--- src/rtl/fetch_stage.sv ---
// Instruction-fetch stage: owns the PC, drives the instruction ROM address,
// and captures {instruction, PC, PC+4} into the IF/ID pipeline register.
// Handles stall, flush, branch/jump redirects and exception redirects, and
// counts valid fetches.
module fetch_stage #(
  parameter logic [31:0] RESET_PC = 32'h0040_0000,
  parameter logic [31:0] EXC_PC   = 32'h8000_0004
) (
  input  logic        clk,
  input  logic        rst_n,
  input  logic        Stall,
  input  logic        Flush,
  input  logic        Redirect,
  input  logic [31:0] RedirectTarget,
  input  logic        ExcReq,
  input  logic [31:0] IMemInstruction,
  output logic [31:0] IMemAddress,
  output logic [31:0] IFID_Instruction,
  output logic [31:0] IFID_PC,
  output logic [31:0] IFID_PCPlus4,
  output logic        IFID_Valid,
  output logic        MisalignErr,
  output logic [31:0] FetchCount
);

  logic [31:0] pc;
  logic [31:0] pc_plus4;
  logic        bubble;
  logic        advance;

  assign pc_plus4    = pc + 32'd4;
  assign IMemAddress = pc;

  // Any redirect or flush squashes the instruction fetched this cycle.
  assign bubble  = Flush | ExcReq | Redirect;
  assign advance = ~bubble & ~Stall;

  // Next-PC selection: exception, then redirect, then stall hold, then PC+4.
  always_ff @(posedge clk or negedge rst_n) begin
    if (!rst_n) begin
      pc <= RESET_PC;
    end else if (ExcReq) begin
      pc <= EXC_PC;
    end else if (Redirect) begin
      pc <= {RedirectTarget[31:2], 2'b00};
    end else if (!Stall) begin
      pc <= pc_plus4;
    end
  end

  // Sticky flag for a redirect target that was not word aligned.
  always_ff @(posedge clk or negedge rst_n) begin
    if (!rst_n) begin
      MisalignErr <= 1'b0;
    end else if (Redirect && (RedirectTarget[1:0] != 2'b00)) begin
      MisalignErr <= 1'b1;
    end
  end

  // IF/ID register: bubble on squash, hold on stall, otherwise capture.
  always_ff @(posedge clk or negedge rst_n) begin
    if (!rst_n) begin
      IFID_Instruction <= '0;
      IFID_PC          <= '0;
      IFID_PCPlus4     <= '0;
      IFID_Valid       <= 1'b0;
    end else if (bubble) begin
      IFID_Instruction <= '0;
      IFID_PC          <= '0;
      IFID_PCPlus4     <= '0;
      IFID_Valid       <= 1'b0;
    end else if (!Stall) begin
      IFID_Instruction <= IMemInstruction;
      IFID_PC          <= pc;
      IFID_PCPlus4     <= pc_plus4;
      IFID_Valid       <= 1'b1;
    end
  end

  // Performance counter: one count per valid instruction latched.
  always_ff @(posedge clk or negedge rst_n) begin
    if (!rst_n) begin
      FetchCount <= '0;
    end else if (advance) begin
      FetchCount <= FetchCount + 32'd1;
    end
  end

endmodule
--- config.mk ---
export PLATFORM = ihp-sg13g2
export DESIGN_NAME = fetch_stage
export DESIGN_NICKNAME = d
export VERILOG_FILES = /design/src/rtl/fetch_stage.sv
export SDC_FILE = /design/constraint.sdc
export NUM_CORES = 1
export LEC_CHECK = 0
export BUFFER_PORTS_ARGS = -buffer_cell sg13g2_buf_1
export CORE_ASPECT_RATIO = 1.75
export CORE_UTILIZATION = 35
export DETAILED_ROUTE_END_ITERATION = 7
export HOLD_SLACK_MARGIN = 0.05
export SLEW_MARGIN = 20
export SYNTH_ARGS = -nofsm -noshare
export SYNTH_HDL_FRONTEND = slang
export SYNTH_SLANG_ARGS = --single-unit
--- constraint.sdc ---
create_clock -name clk -period 2.05 [get_ports clk]
set_input_delay 0.1025 -clock clk [delete_from_list [all_inputs] [get_ports clk]]
set_output_delay 0.1025 -clock clk [all_outputs]
set_load 0.1 [all_outputs]
==> results of run 1 <==
-- path summary, 6_finish.rpt --
path	start	to	slack, ps
min reg2reg	FetchCount[31]$_DFFE_PN0P_	FetchCount[31]$_DFFE_PN0P_	270
max in group asynchronous	rst_n	MisalignErr$_DFFE_PN0P_	1280
max reg2reg	IMemAddress[3]$_DFFE_PN0P_	IMemAddress[28]$_DFFE_PN0P_	160
min	ExcReq	IMemAddress[10]$_DFFE_PN0P_	110
min in group asynchronous	rst_n	IFID_PC[31]$_DFFE_PN0P_	130
max	IMemAddress[3]$_DFFE_PN0P_	IMemAddress[28]$_DFFE_PN0P_	160
-- synthesized netlist by cell type (all sizes together), types with 5 or more instances --
master	number
a21oi	26
a22oi	73
and2	13
and4	5
buf	69
dfrbpq	156
inv	87
nand2	62
nand3	29
nand4	19
nor2	19
nor3	19
nor4	20
o21ai	40
xnor2	59
xor2	27
-- layer usage --
layer / GRT usage [%] / vias up / part of all wire (%)
Metal3: 11.8 / 103 / 43
Metal1: - / 3357 / -
Metal4: 0.00835 / 0 / 2.0
Metal2: 22.7 / 3005 / 55
Metal5: 0 / - / 0
-- where the power goes --
part           internal, mW  total [mW]  switching [mW]
Combinational         0.197       0.738           0.541
Clock                  2.32        3.35            1.03
Sequential             4.23        4.31          0.0790
-- through the flow --
stage          utilization (%)  cells  power, mW  area, um2
5_1_grt                   47.3   1113       8.63      17700
2_1_floorplan                -    745       4.82      13400
6_report                  47.3   1113       8.40      17700
3_5_place_dp              40.3    990       5.00      15000
3_3_place_gp              40.3    990       4.99      15000
4_1_cts                   47.3   1109       8.43      17600
-- flip-flops by register name (all words and copies together) (netlist names) --
name / count
IFID_Valid: 1
FetchCount: 32
IMemAddress: 30
MisalignErr: 1
IFID_Instruction: 32
IFID_PC: 30
IFID_PCPlus4: 30
-- cells by family after synthesis --
| kind of cell | Yosys count | synth area share, % |
|---|---|---|
| AOI/OAI and AO/OA | 141 | 10.6 |
| xor gates and xnor gates | 86 | 9.35 |
| buffers and inverters | 156 | 8.67 |
| DFF | 156 | 57.2 |
| muxes | 2 | 0.272 |
| other | 1 | 0.0544 |
| and+or+nand+nor | 198 | 13.8 |
-- worst min-delay path: cells and delay by family --
kind	cells	cell delay (ps)
buffers and inverters	2	250
AO/OA/AOI/OAI	1	60
-- repair_timing --
item / CTS / global route
endpoints found under the hold margin: 63 / 0
hold buffers: 66 / 0
setup buffers: 0 / 4
setup endpoints to repair: 0 / 1
-- final cells by class --
| class | instances | area (um2) |
|---|---|---|
| Clock buffer | 49 | 1500 |
| Clock inverter | 4 | 21.8 |
| Fill cell | 2161 | 19700 |
| Inverter | 87 | 474 |
| Multi-Input combinational cell | 427 | 4550 |
| Sequential cell | 156 | 7640 |
| Tie cell | 6 | 43.5 |
| Timing Repair Buffer | 384 | 3430 |
==> summary.txt, run 1 <==
Status
  – Failing checks: fanout limit
  – Status: finished with violations

Route
  – Length of routed wiring on Metal2: 18400 um
  – Antenna viol nets, final: 0
  – Routed wire per std cell: 29.9 um
  – DR WL Metal4: approximately 660 um
  – Routed wl Metal3: 14200 um
  – Routed via count: between 6000 and 7000
  – DR iter-0 viols: 328
  – Vias/cell: 5.81
  – Post-route DRC: 0
  – Routed WL: 33300 um
  – Drt first pass iters: 4

Critical path
  – Critical Path RT: 2310 ps
  – CP cell instances: nand4_1 -> buf_2 -> or4_1 -> buf_1 -> nor4_1 -> xnor2_1 -> o21ai_1 -> dlygate4sd3_1
  – FF-to-FF path depth: 8
  – Worst Setup Start Kind: flip-flop
  – Endpoint class of the critical path: flip-flop
  – CP top delay family: simple AND/OR/NAND/NOR gates
  – Worst EP arrival: roughly 2200 ps
  – Max FO, Critical Path: 8
  – Critical Path Stages: 8
  – Largest stage delay, worst path: about 380 ps
  – Slowest CP cell: dlygate4sd3_1
  – WS Path Type: flip-flop to flip-flop
  – Crit path buf inv count: 3

Logic synthesis
  – Synth area leaders: dfrbpq_1 57%, xnor2_1 6.4%, a22oi_1 5.9%
  – Synthesized cell area: 13400 um2
  – Mean area per synthesized cell: roughly 18 um2
  – Top_reg_cell synth: dfrbpq_1
  – Yosys top cell by area: dfrbpq_1
  – Gate Count Post-Synth: 740
  – Synth unique cells: 32
  – Synth warn: 1
  – Top-area cell type share of the netlist area: 57.2%
  – Sequential area share after synthesis: 57.2%
  – Number of synthesized register bits: 156

Global routing
  – Vias in the first global route: 6500
  – Global-route wire length before repair: 49500 um
  – Largest net degree at the start of global routing: 17
  – Initial antenna violation count: 0
  – Total global-route track usage: 8.33%
  – Gr ovfl total: 0

Floorplanning
  – Die width: roughly 180 um
  – Die area: 53600 um2
  – Number of well taps: 0
  – Die Ht: 293 um
  – Row count: 67
  – Initial Util: 35.8%
  – # IOs: 232
  – Core region area: 37300 um2

CTS
  – Worst-Skew Late Latency: 370 ps
  – CTS tree: built
  – CTS root buf: buf_8
  – Post-CTS sizing: 0
  – Clock sinks: 156
  – Clk slew on worst S/H paths: 30 ps
  – Maximum root-to-sink buffer count: 3
  – Num CTS Buffers: 49
  – CTS H-tree lvls: 5

Power
  – Max VDD drop: ~9.5 mV
  – PD cells: 475 nW/um2
  – LEAKAGE: 1340 nW

Placed design
  – I/O Buffers: 225
  – Dpl ws: 347 ps
  – Placer congestion estimate: 0.541
  – Final HPWL from detailed placement: 25700 um

Timing
  – Min cycle time layout: 1890 ps
  – Final setup margin: 159 ps
  – Max-slew violation count: 0
  – Setup TNS Final: 0 ps
  – Final worst path period share: 92.3%
  – # setup viols final: 0
  – RSZ-0062 raised after global routing: false
  – Final Hold Violating Endpoints: 0
  – Fmax: 0.529 GHz
  – Max-fanout violation count: 1
  – Worst-Margin Slew: 462 ps
  – WHS: 109 ps
  – Slew HR: 81.6%
  – Final Skew: 5.23 ps

Hold path
  – Min-Delay Path Depth: 3
  – Hold Path Class: primary input to flip-flop

Layout
  – Antenna diodes: 0
  – Share of cells above drive strength 1: 5.93%
  – Most common cell after layout, fill and taps aside: buf_1
  – Post-layout nets: 1181
  – Commonest non-fill, non-tap cells in the layout: 309 x buf_1, 156 x dfrbpq_1, 91 x inv_1
  – Area Growth Syn to Fin: 32.3%

Run
  – Max Cap Viol: 0
Note: power is estimated with default switching activity, not from simulation.
==> inputs of run 2 (changes only) <==
--- a/config.mk
+++ b/config.mk
@@ -5,7 +5,7 @@
 export SDC_FILE = /design/constraint.sdc
 export NUM_CORES = 1
 export LEC_CHECK = 0
-export BUFFER_PORTS_ARGS = -buffer_cell sg13g2_buf_1
+export BUFFER_PORTS_ARGS = -buffer_cell sg13g2_buf_2
 export CORE_ASPECT_RATIO = 1.75
 export CORE_UTILIZATION = 35
 export DETAILED_ROUTE_END_ITERATION = 7
==> constraint.sdc (replaced) <==
create_clock -name clk -period 2.05 [get_ports clk]
set_input_delay 0.41 -clock clk [delete_from_list [all_inputs] [get_ports clk]]
set_output_delay 0.41 -clock clk [all_outputs]
set_load 0.1 [all_outputs]
==> summary.txt, run 2 (synthesis results as in run 1) <==
Timing
  – RSZ-0062 raised after global routing: false
  – Fmax: 0.578 GHz
  – Final worst path period share: a little over four fifths
  – Final Skew: between 5 and 6 ps
  – Max-fanout violation count: 1
  – Final Hold Violating Endpoints: 0
  – Slew HR: 84.0%
  – Max-slew violation count: 0
  – Worst-Margin Slew: 400 ps
  – WHS: 183 ps
  – Min cycle time layout: approximately 1700 ps
  – # setup viols final: 0
  – Setup TNS Final: 0 ps

Layout
  – Share of cells above drive strength 1: 27.9%
  – Area Growth Syn to Fin: 27.6%
  – Fin cells: between 1000 and 1500
  – Antenna diodes: 0
  – Commonest non-fill, non-tap cells in the layout: 234 x buf_2, 156 x dfrbpq_1, 91 x inv_1
  – Most common cell after layout, fill and taps aside: buf_2
  – Fillers: 2269
  – Top Registers: FetchCount (32), IFID_Instruction (32)
  – Post-layout nets: 1122

CTS
  – Num CTS Buffers: 49
  – Maximum root-to-sink buffer count: 3
  – Clk slew on worst S/H paths: 30 ps
  – Post-CTS sizing: 0
  – CTS root buf: buf_8
  – Worst-Skew Late Latency: 370 ps
  – Clock sinks: 156
  – Hold Buf Count CTS: 0
  – CTS tree: built
  – Post-CTS Repair Setup Buffers: 0
  – CTS H-tree lvls: 5

Critical path
  – Worst Setup Start Kind: flip-flop
  – Max FO, Critical Path: 8
  – Endpoint class of the critical path: flip-flop
  – WS Path Type: flip-flop to flip-flop
  – Critical Path RT: 2290 ps
  – Flop-to-flop setup slack: 320 ps
  – Worst EP arrival: ~2000 ps

Route
  – Routed WL: about 32000 um
  – Antenna viol nets, final: 0
  – Routed via count: a little over 6000
  – Drt first pass iters: 4
  – DR iter-0 viols: 274
  – Routed wire per std cell: 30.4 um
  – Post-route DRC: 0
  – Vias/cell: 5.82

Floorplanning
  – Die Ht: slightly below 300 um
  – Die width: 183 um
  – Core region area: 37300 um2
  – Row count: 67
  – # IOs: around 230
  – Die area: 53600 um2
  – Initial Util: 35.8%
  – Number of well taps: 0

Placed design
  – Dpl cells: 1001
  – Final HPWL from detailed placement: 25600 um
  – I/O Buffers: approximately 230
  – Placer congestion estimate: between 0.5 and 0.6

Global routing
  – Global-route wire length before repair: a little under 50000 um
  – Gr ovfl total: 0
  – Vias in the first global route: 6578
  – Largest net degree at the start of global routing: 17
  – Total global-route track usage: under 10%
  – Initial antenna violation count: 0

Power
  – Max VDD drop: 7.00 mV
  – PD cells: ~500 nW/um2
  – LEAKAGE: 1360 nW

Status
  – Status: finished with violations
  – Failing checks: fanout limit

Hold path
  – Hold Path Class: primary input to flip-flop

Run
  – Max Cap Viol: 0
==> run 2: per-layer routing <==
metal | wire, um | vias to the layer above | GRT usage [%] | share of wire (%)
Metal2 | 17400 | 2812 | 21.0 | 54
Metal5 | 2 | - | 0 | 0.0062
Metal1 | - | 3238 | - | -
Metal4 | 749 | 2 | 0.192 | 2.3
Metal3 | 13900 | 86 | 12.1 | 43
==> run 2: cell type report <==
cell class                      instances  area (um2)  share of cell area, %
Tie cell                                6        43.5                  0.255
Sequential cell                       156        7640                   44.8
Inverter                               87         474                   2.78
Timing Repair Buffer                  325        2810                   16.5
Multi-Input combinational cell        427        4550                   26.7
Clock inverter                          4        21.8                  0.128
Clock buffer                           49        1500                   8.82
==> run 2: through the flow <==
stage	power, mW	area [um2]	utilization [%]	setup WS, ps
2_1_floorplan	4.82	13400	-	360
3_3_place_gp	5.03	15500	41.6	226
3_5_place_dp	5.04	15500	41.6	203
4_1_cts	8.40	17000	45.7	303
5_1_grt	8.59	17000	45.7	181
6_report	8.35	17000	45.7	320
==> run 2: final timing paths <==
check / from / end / depth (start not counted)
max in group asynchronous: rst_n / IFID_Instruction[19]$_DFFE_PN0P_ / 4
worst min-delay path: RedirectTarget[22] / IMemAddress[22]$_DFFE_PN1P_ / 2
worst min register to register: FetchCount[31]$_DFFE_PN0P_ / FetchCount[31]$_DFFE_PN0P_ / 1
worst max-delay path: IMemAddress[3]$_DFFE_PN0P_ / IMemAddress[19]$_DFFE_PN0P_ / 6
worst max register to register: IMemAddress[3]$_DFFE_PN0P_ / IMemAddress[19]$_DFFE_PN0P_ / 6
min in group asynchronous: rst_n / FetchCount[28]$_DFFE_PN0P_ / 2
==> run 2: critical path: stages (launching register included) <==
cell	delay, ps
dfrbpq_1	280
nand4_1	320
or4_1	370
buf_1	180
nor4_1	240
xnor2_1	140
a21oi_1	80
==> run 2: report_power, final <==
| group | internal [mW] | switching (mW) |
|---|---|---|
| Sequential | 4.23 | 0.0702 |
| Clock | 2.32 | 1.03 |
| Combinational | 0.166 | 0.532 |
==> inputs of run 3 (changes only) <==
--- a/config.mk
+++ b/config.mk
@@ -5,6 +5,7 @@
 export SDC_FILE = /design/constraint.sdc
 export NUM_CORES = 1
 export LEC_CHECK = 0
+export ABC_AREA = 1
 export BUFFER_PORTS_ARGS = -buffer_cell sg13g2_buf_2
 export CORE_ASPECT_RATIO = 1.75
 export CORE_UTILIZATION = 35
==> constraint.sdc (replaced) <==
create_clock -name clk -period 1.7 [get_ports clk]
set_input_delay 0.34 -clock clk [delete_from_list [all_inputs] [get_ports clk]]
set_output_delay 0.34 -clock clk [all_outputs]
set_load 0.1 [all_outputs]
==> summary.txt, run 3 <==
Logic synthesis
  – Synth area leaders: dfrbpq_1 61%, o21ai_1 9.2%, nand2_1 8.4%
  – Post-synth top cells: 156 x dfrbpq_1, 145 x nand2_1, 128 x o21ai_1
  – Top-area cell type share of the netlist area: 60.6%
  – Number of synthesized register bits: 156
  – Sequential area share after synthesis: 60.6%
  – Synthesized cell area: 12600 um2
  – Synth unique cells: 29
  – Top_reg_cell synth: dfrbpq_1
  – Count leader, synth: dfrbpq_1
  – Gate Count Post-Synth: 729
  – Synth warn: 1
  – Yosys top cell by area: dfrbpq_1
  – Mean area per synthesized cell: 17.3 um2

Timing
  – Worst-Margin Slew: 427 ps
  – Final Hold Violating Endpoints: 0
  – RSZ-0062 raised after global routing: true
  – Final worst path period share: 121%
  – Fmax: 0.485 GHz
  – Max-slew violation count: 0
  – Final Skew: 10.9 ps
  – Final setup margin: -361 ps
  – Slew HR: around 83%
  – # setup viols final: 30
  – Max-fanout violation count: 1
  – Min cycle time layout: 2060 ps

Placed design
  – Final HPWL from detailed placement: 25000 um
  – Dpl ws: -511 ps
  – Dpl cells: 1084
  – I/O Buffers: 225
  – DP Area: 15700 um2
  – Placer congestion estimate: 0.527

Critical path
  – CP most frequent cell: nor3_2
  – Reg2reg start: IMemAddress[3]$_DFFE_PN0P_
  – Critical Path Stages: 17
  – Flop-to-flop setup slack: -360 ps
  – Max FO, Critical Path: 3
  – Largest stage delay, worst path: 180 ps
  – Worst setup path start: IMemAddress[3]$_DFFE_PN0P_
  – CP top delay family: simple AND/OR/NAND/NOR gates
  – FF-to-FF path depth: 17
  – Crit path buf inv count: 2
  – Critical Path Sink: IMemAddress[28]$_DFFE_PN0P_
  – FF-to-FF End: IMemAddress[28]$_DFFE_PN0P_
  – Critical Path RT: about 2000 ps
  – Worst Setup Start Kind: flip-flop
  – WS Path Type: flip-flop to flip-flop
  – CP cell instances: nand2_2 -> nor3_2 -> nand4_1 -> nor3_2 -> nand4_1 -> buf_2 -> nor3_2 -> nand4_1 -> nor3_2 -> nand3_1 -> nor2_2 -> buf_2 -> nand2_2 -> xnor2_1 -> nand2_1 -> nand2b_2 -> nand2_2
  – Endpoint class of the critical path: flip-flop
  – Worst EP arrival: 2320 ps
  – Slowest CP cell: dfrbpq_2

Floorplanning
  – Number of well taps: 0
  – Die Ht: 286 um
  – Row count: 66
  – # IOs: roughly 230
  – Core region area: 35700 um2
  – Die area: 51000 um2
  – Initial Util: 35.3%
  – Die width: about 180 um

CTS
  – Worst-Skew Late Latency: 370 ps
  – Clk slew on worst S/H paths: 30 ps
  – Maximum root-to-sink buffer count: 3
  – Num CTS Buffers: 49
  – CTS H-tree lvls: 5
  – Clock sinks: 156
  – CTS tree: built
  – CTS root buf: buf_8

Route
  – DR iter-0 viols: 328
  – Drt first pass iters: 4
  – DR WL Metal4: 1340 um
  – Routed WL: 32800 um
  – Vias/cell: 5.36
  – Routed via count: between 6000 and 7000
  – Antenna viol nets, final: 0
  – Post-route DRC: 0
  – Routed wl Metal3: 14300 um
  – Routed wire per std cell: 27.2 um
  – Length of routed wiring on Metal2: between 15000 and 20000 um

Layout
  – Design area: 17900 um2
  – Most common cell after layout, fill and taps aside: buf_2
  – Seq. cell area: 7650 um2
  – Multi-input gate area: 4250 um2
  – Area Growth Syn to Fin: 42.1%
  – Final core area utilization: 50.2%
  – Antenna diodes: 0
  – Post-layout nets: ~1300
  – Fillers: about 2100
  – Fin cells: 1204
  – Top Registers: FetchCount (32), IFID_Instruction (32)
  – Commonest non-fill, non-tap cells in the layout: 243 x buf_2, 196 x buf_1, 151 x dfrbpq_1
  – Share of cells above drive strength 1: 30.0%

Status
  – Status: finished with violations
  – Failing checks: fanout limit, setup timing

Power
  – Max VDD drop: between 7 and 8 mV
  – PD cells: 579 nW/um2
  – LEAKAGE: 1230 nW

Run
  – Max Cap Viol: 0

Hold path
  – Hold Path Class: primary input to flip-flop

Global routing
  – Vias in the first global route: 6558
  – Global-route wire length before repair: ~47000 um
  – Largest net degree at the start of global routing: 17
  – Total global-route track usage: between 8 and 9%
  – Gr ovfl total: 0
  – Initial antenna violation count: 0
## run 3: cell types whose count changed after synthesis, sizes merged, moves of 29 or more
cell	before	now
o21ai	40	128
nand2	62	154
buf	69	37
xnor2	59	30
a22oi	73	1
nand2b	1	33
## run 3: per-layer routing
layer   GRT usage (%)  share of wire (%)  vias to the layer above
Metal5              0                  0                        -
Metal4          0.173                4.1                        0
Metal3           12.8                 44                      148
Metal2           20.7                 52                     2898
Metal1              -                  -                     3404
## run 3: repair_timing
action / CTS / global route
pin swaps: 7 / 6
hold endpoints to repair: 0 / 0
gates resized for setup: 7 / 22
hold buffers: 0 / 0
endpoints found under the setup margin: 32 / 41
cloned: 0 / 0
setup buffers: 14 / 57
## run 3: per-stage QoR
stage / TNS (ps) / power, mW / hold WS, ps
global placement: -7250 / 6.30 / 273
global route: -12260 / 10.7 / 105
detailed placement: -9220 / 6.31 / 278
floorplan: -18840 / 5.95 / 297
CTS: -5550 / 10.4 / 107
finish: -6200 / 10.4 / 141
## run 3: cells by family after synthesis
kind of cell / Yosys count / share of synthesized area, %
flops: 156 / 60.6
xor+xnor: 44 / 5.07
simple gates: 266 / 17.6
compound gates: 142 / 10.3
other cells: 1 / 0.0576
buf+inv: 120 / 6.35
## run 3: where the power goes
group          total (mW)  internal, mW  switching (mW)
combinational        1.12         0.294           0.823
clock                4.07          2.81            1.26
sequential           5.19          5.13          0.0569
## run 3: final cells by class
| type | count | area share, % |
|---|---|---|
| Multi-Input combinational cell | 452 | 23.7 |
| Tie cell | 6 | 0.243 |
| Inverter | 83 | 2.61 |
| Sequential cell | 156 | 42.7 |
| Clock buffer | 51 | 8.48 |
| Clock inverter | 4 | 0.122 |
| Timing Repair Buffer | 452 | 22.1 |
## run 3: worst min path at each step
stage / startpoint / endpoint / slack (ps) / depth (start not counted)
6_report: IMemInstruction[5] / IFID_Instruction[5]$_DFFE_PN0P_ / 140 / 3
5_1_grt: IMemInstruction[5] / IFID_Instruction[5]$_DFFE_PN0P_ / 100 / 3
4_1_cts: IMemInstruction[13] / IFID_Instruction[13]$_DFFE_PN0P_ / 110 / 3
3_5_place_dp: MisalignErr$_DFFE_PN0P_ / MisalignErr$_DFFE_PN0P_ / 280 / 1
3_3_place_gp: MisalignErr$_DFFE_PN0P_ / MisalignErr$_DFFE_PN0P_ / 270 / 1
2_1_floorplan: IMemAddress[22]$_DFFE_PN1P_ / IFID_PC[22]$_DFFE_PN0P_ / 300 / 1
## run 3: worst register-to-register path: stages, from the launching register on
cell and delay [ps]:
dfrbpq_2 180, nand2_2 70, nor3_2 100, nand4_1 160, nor3_2 120, nand4_1 120
buf_2 110, nor3_2 120, nand4_1 170, nor3_2 120, nand3_1 160, nor2_2 110
buf_2 110, nand2_2 50, xnor2_1 100, nand2_1 80, nand2b_2 40, nand2_2 30
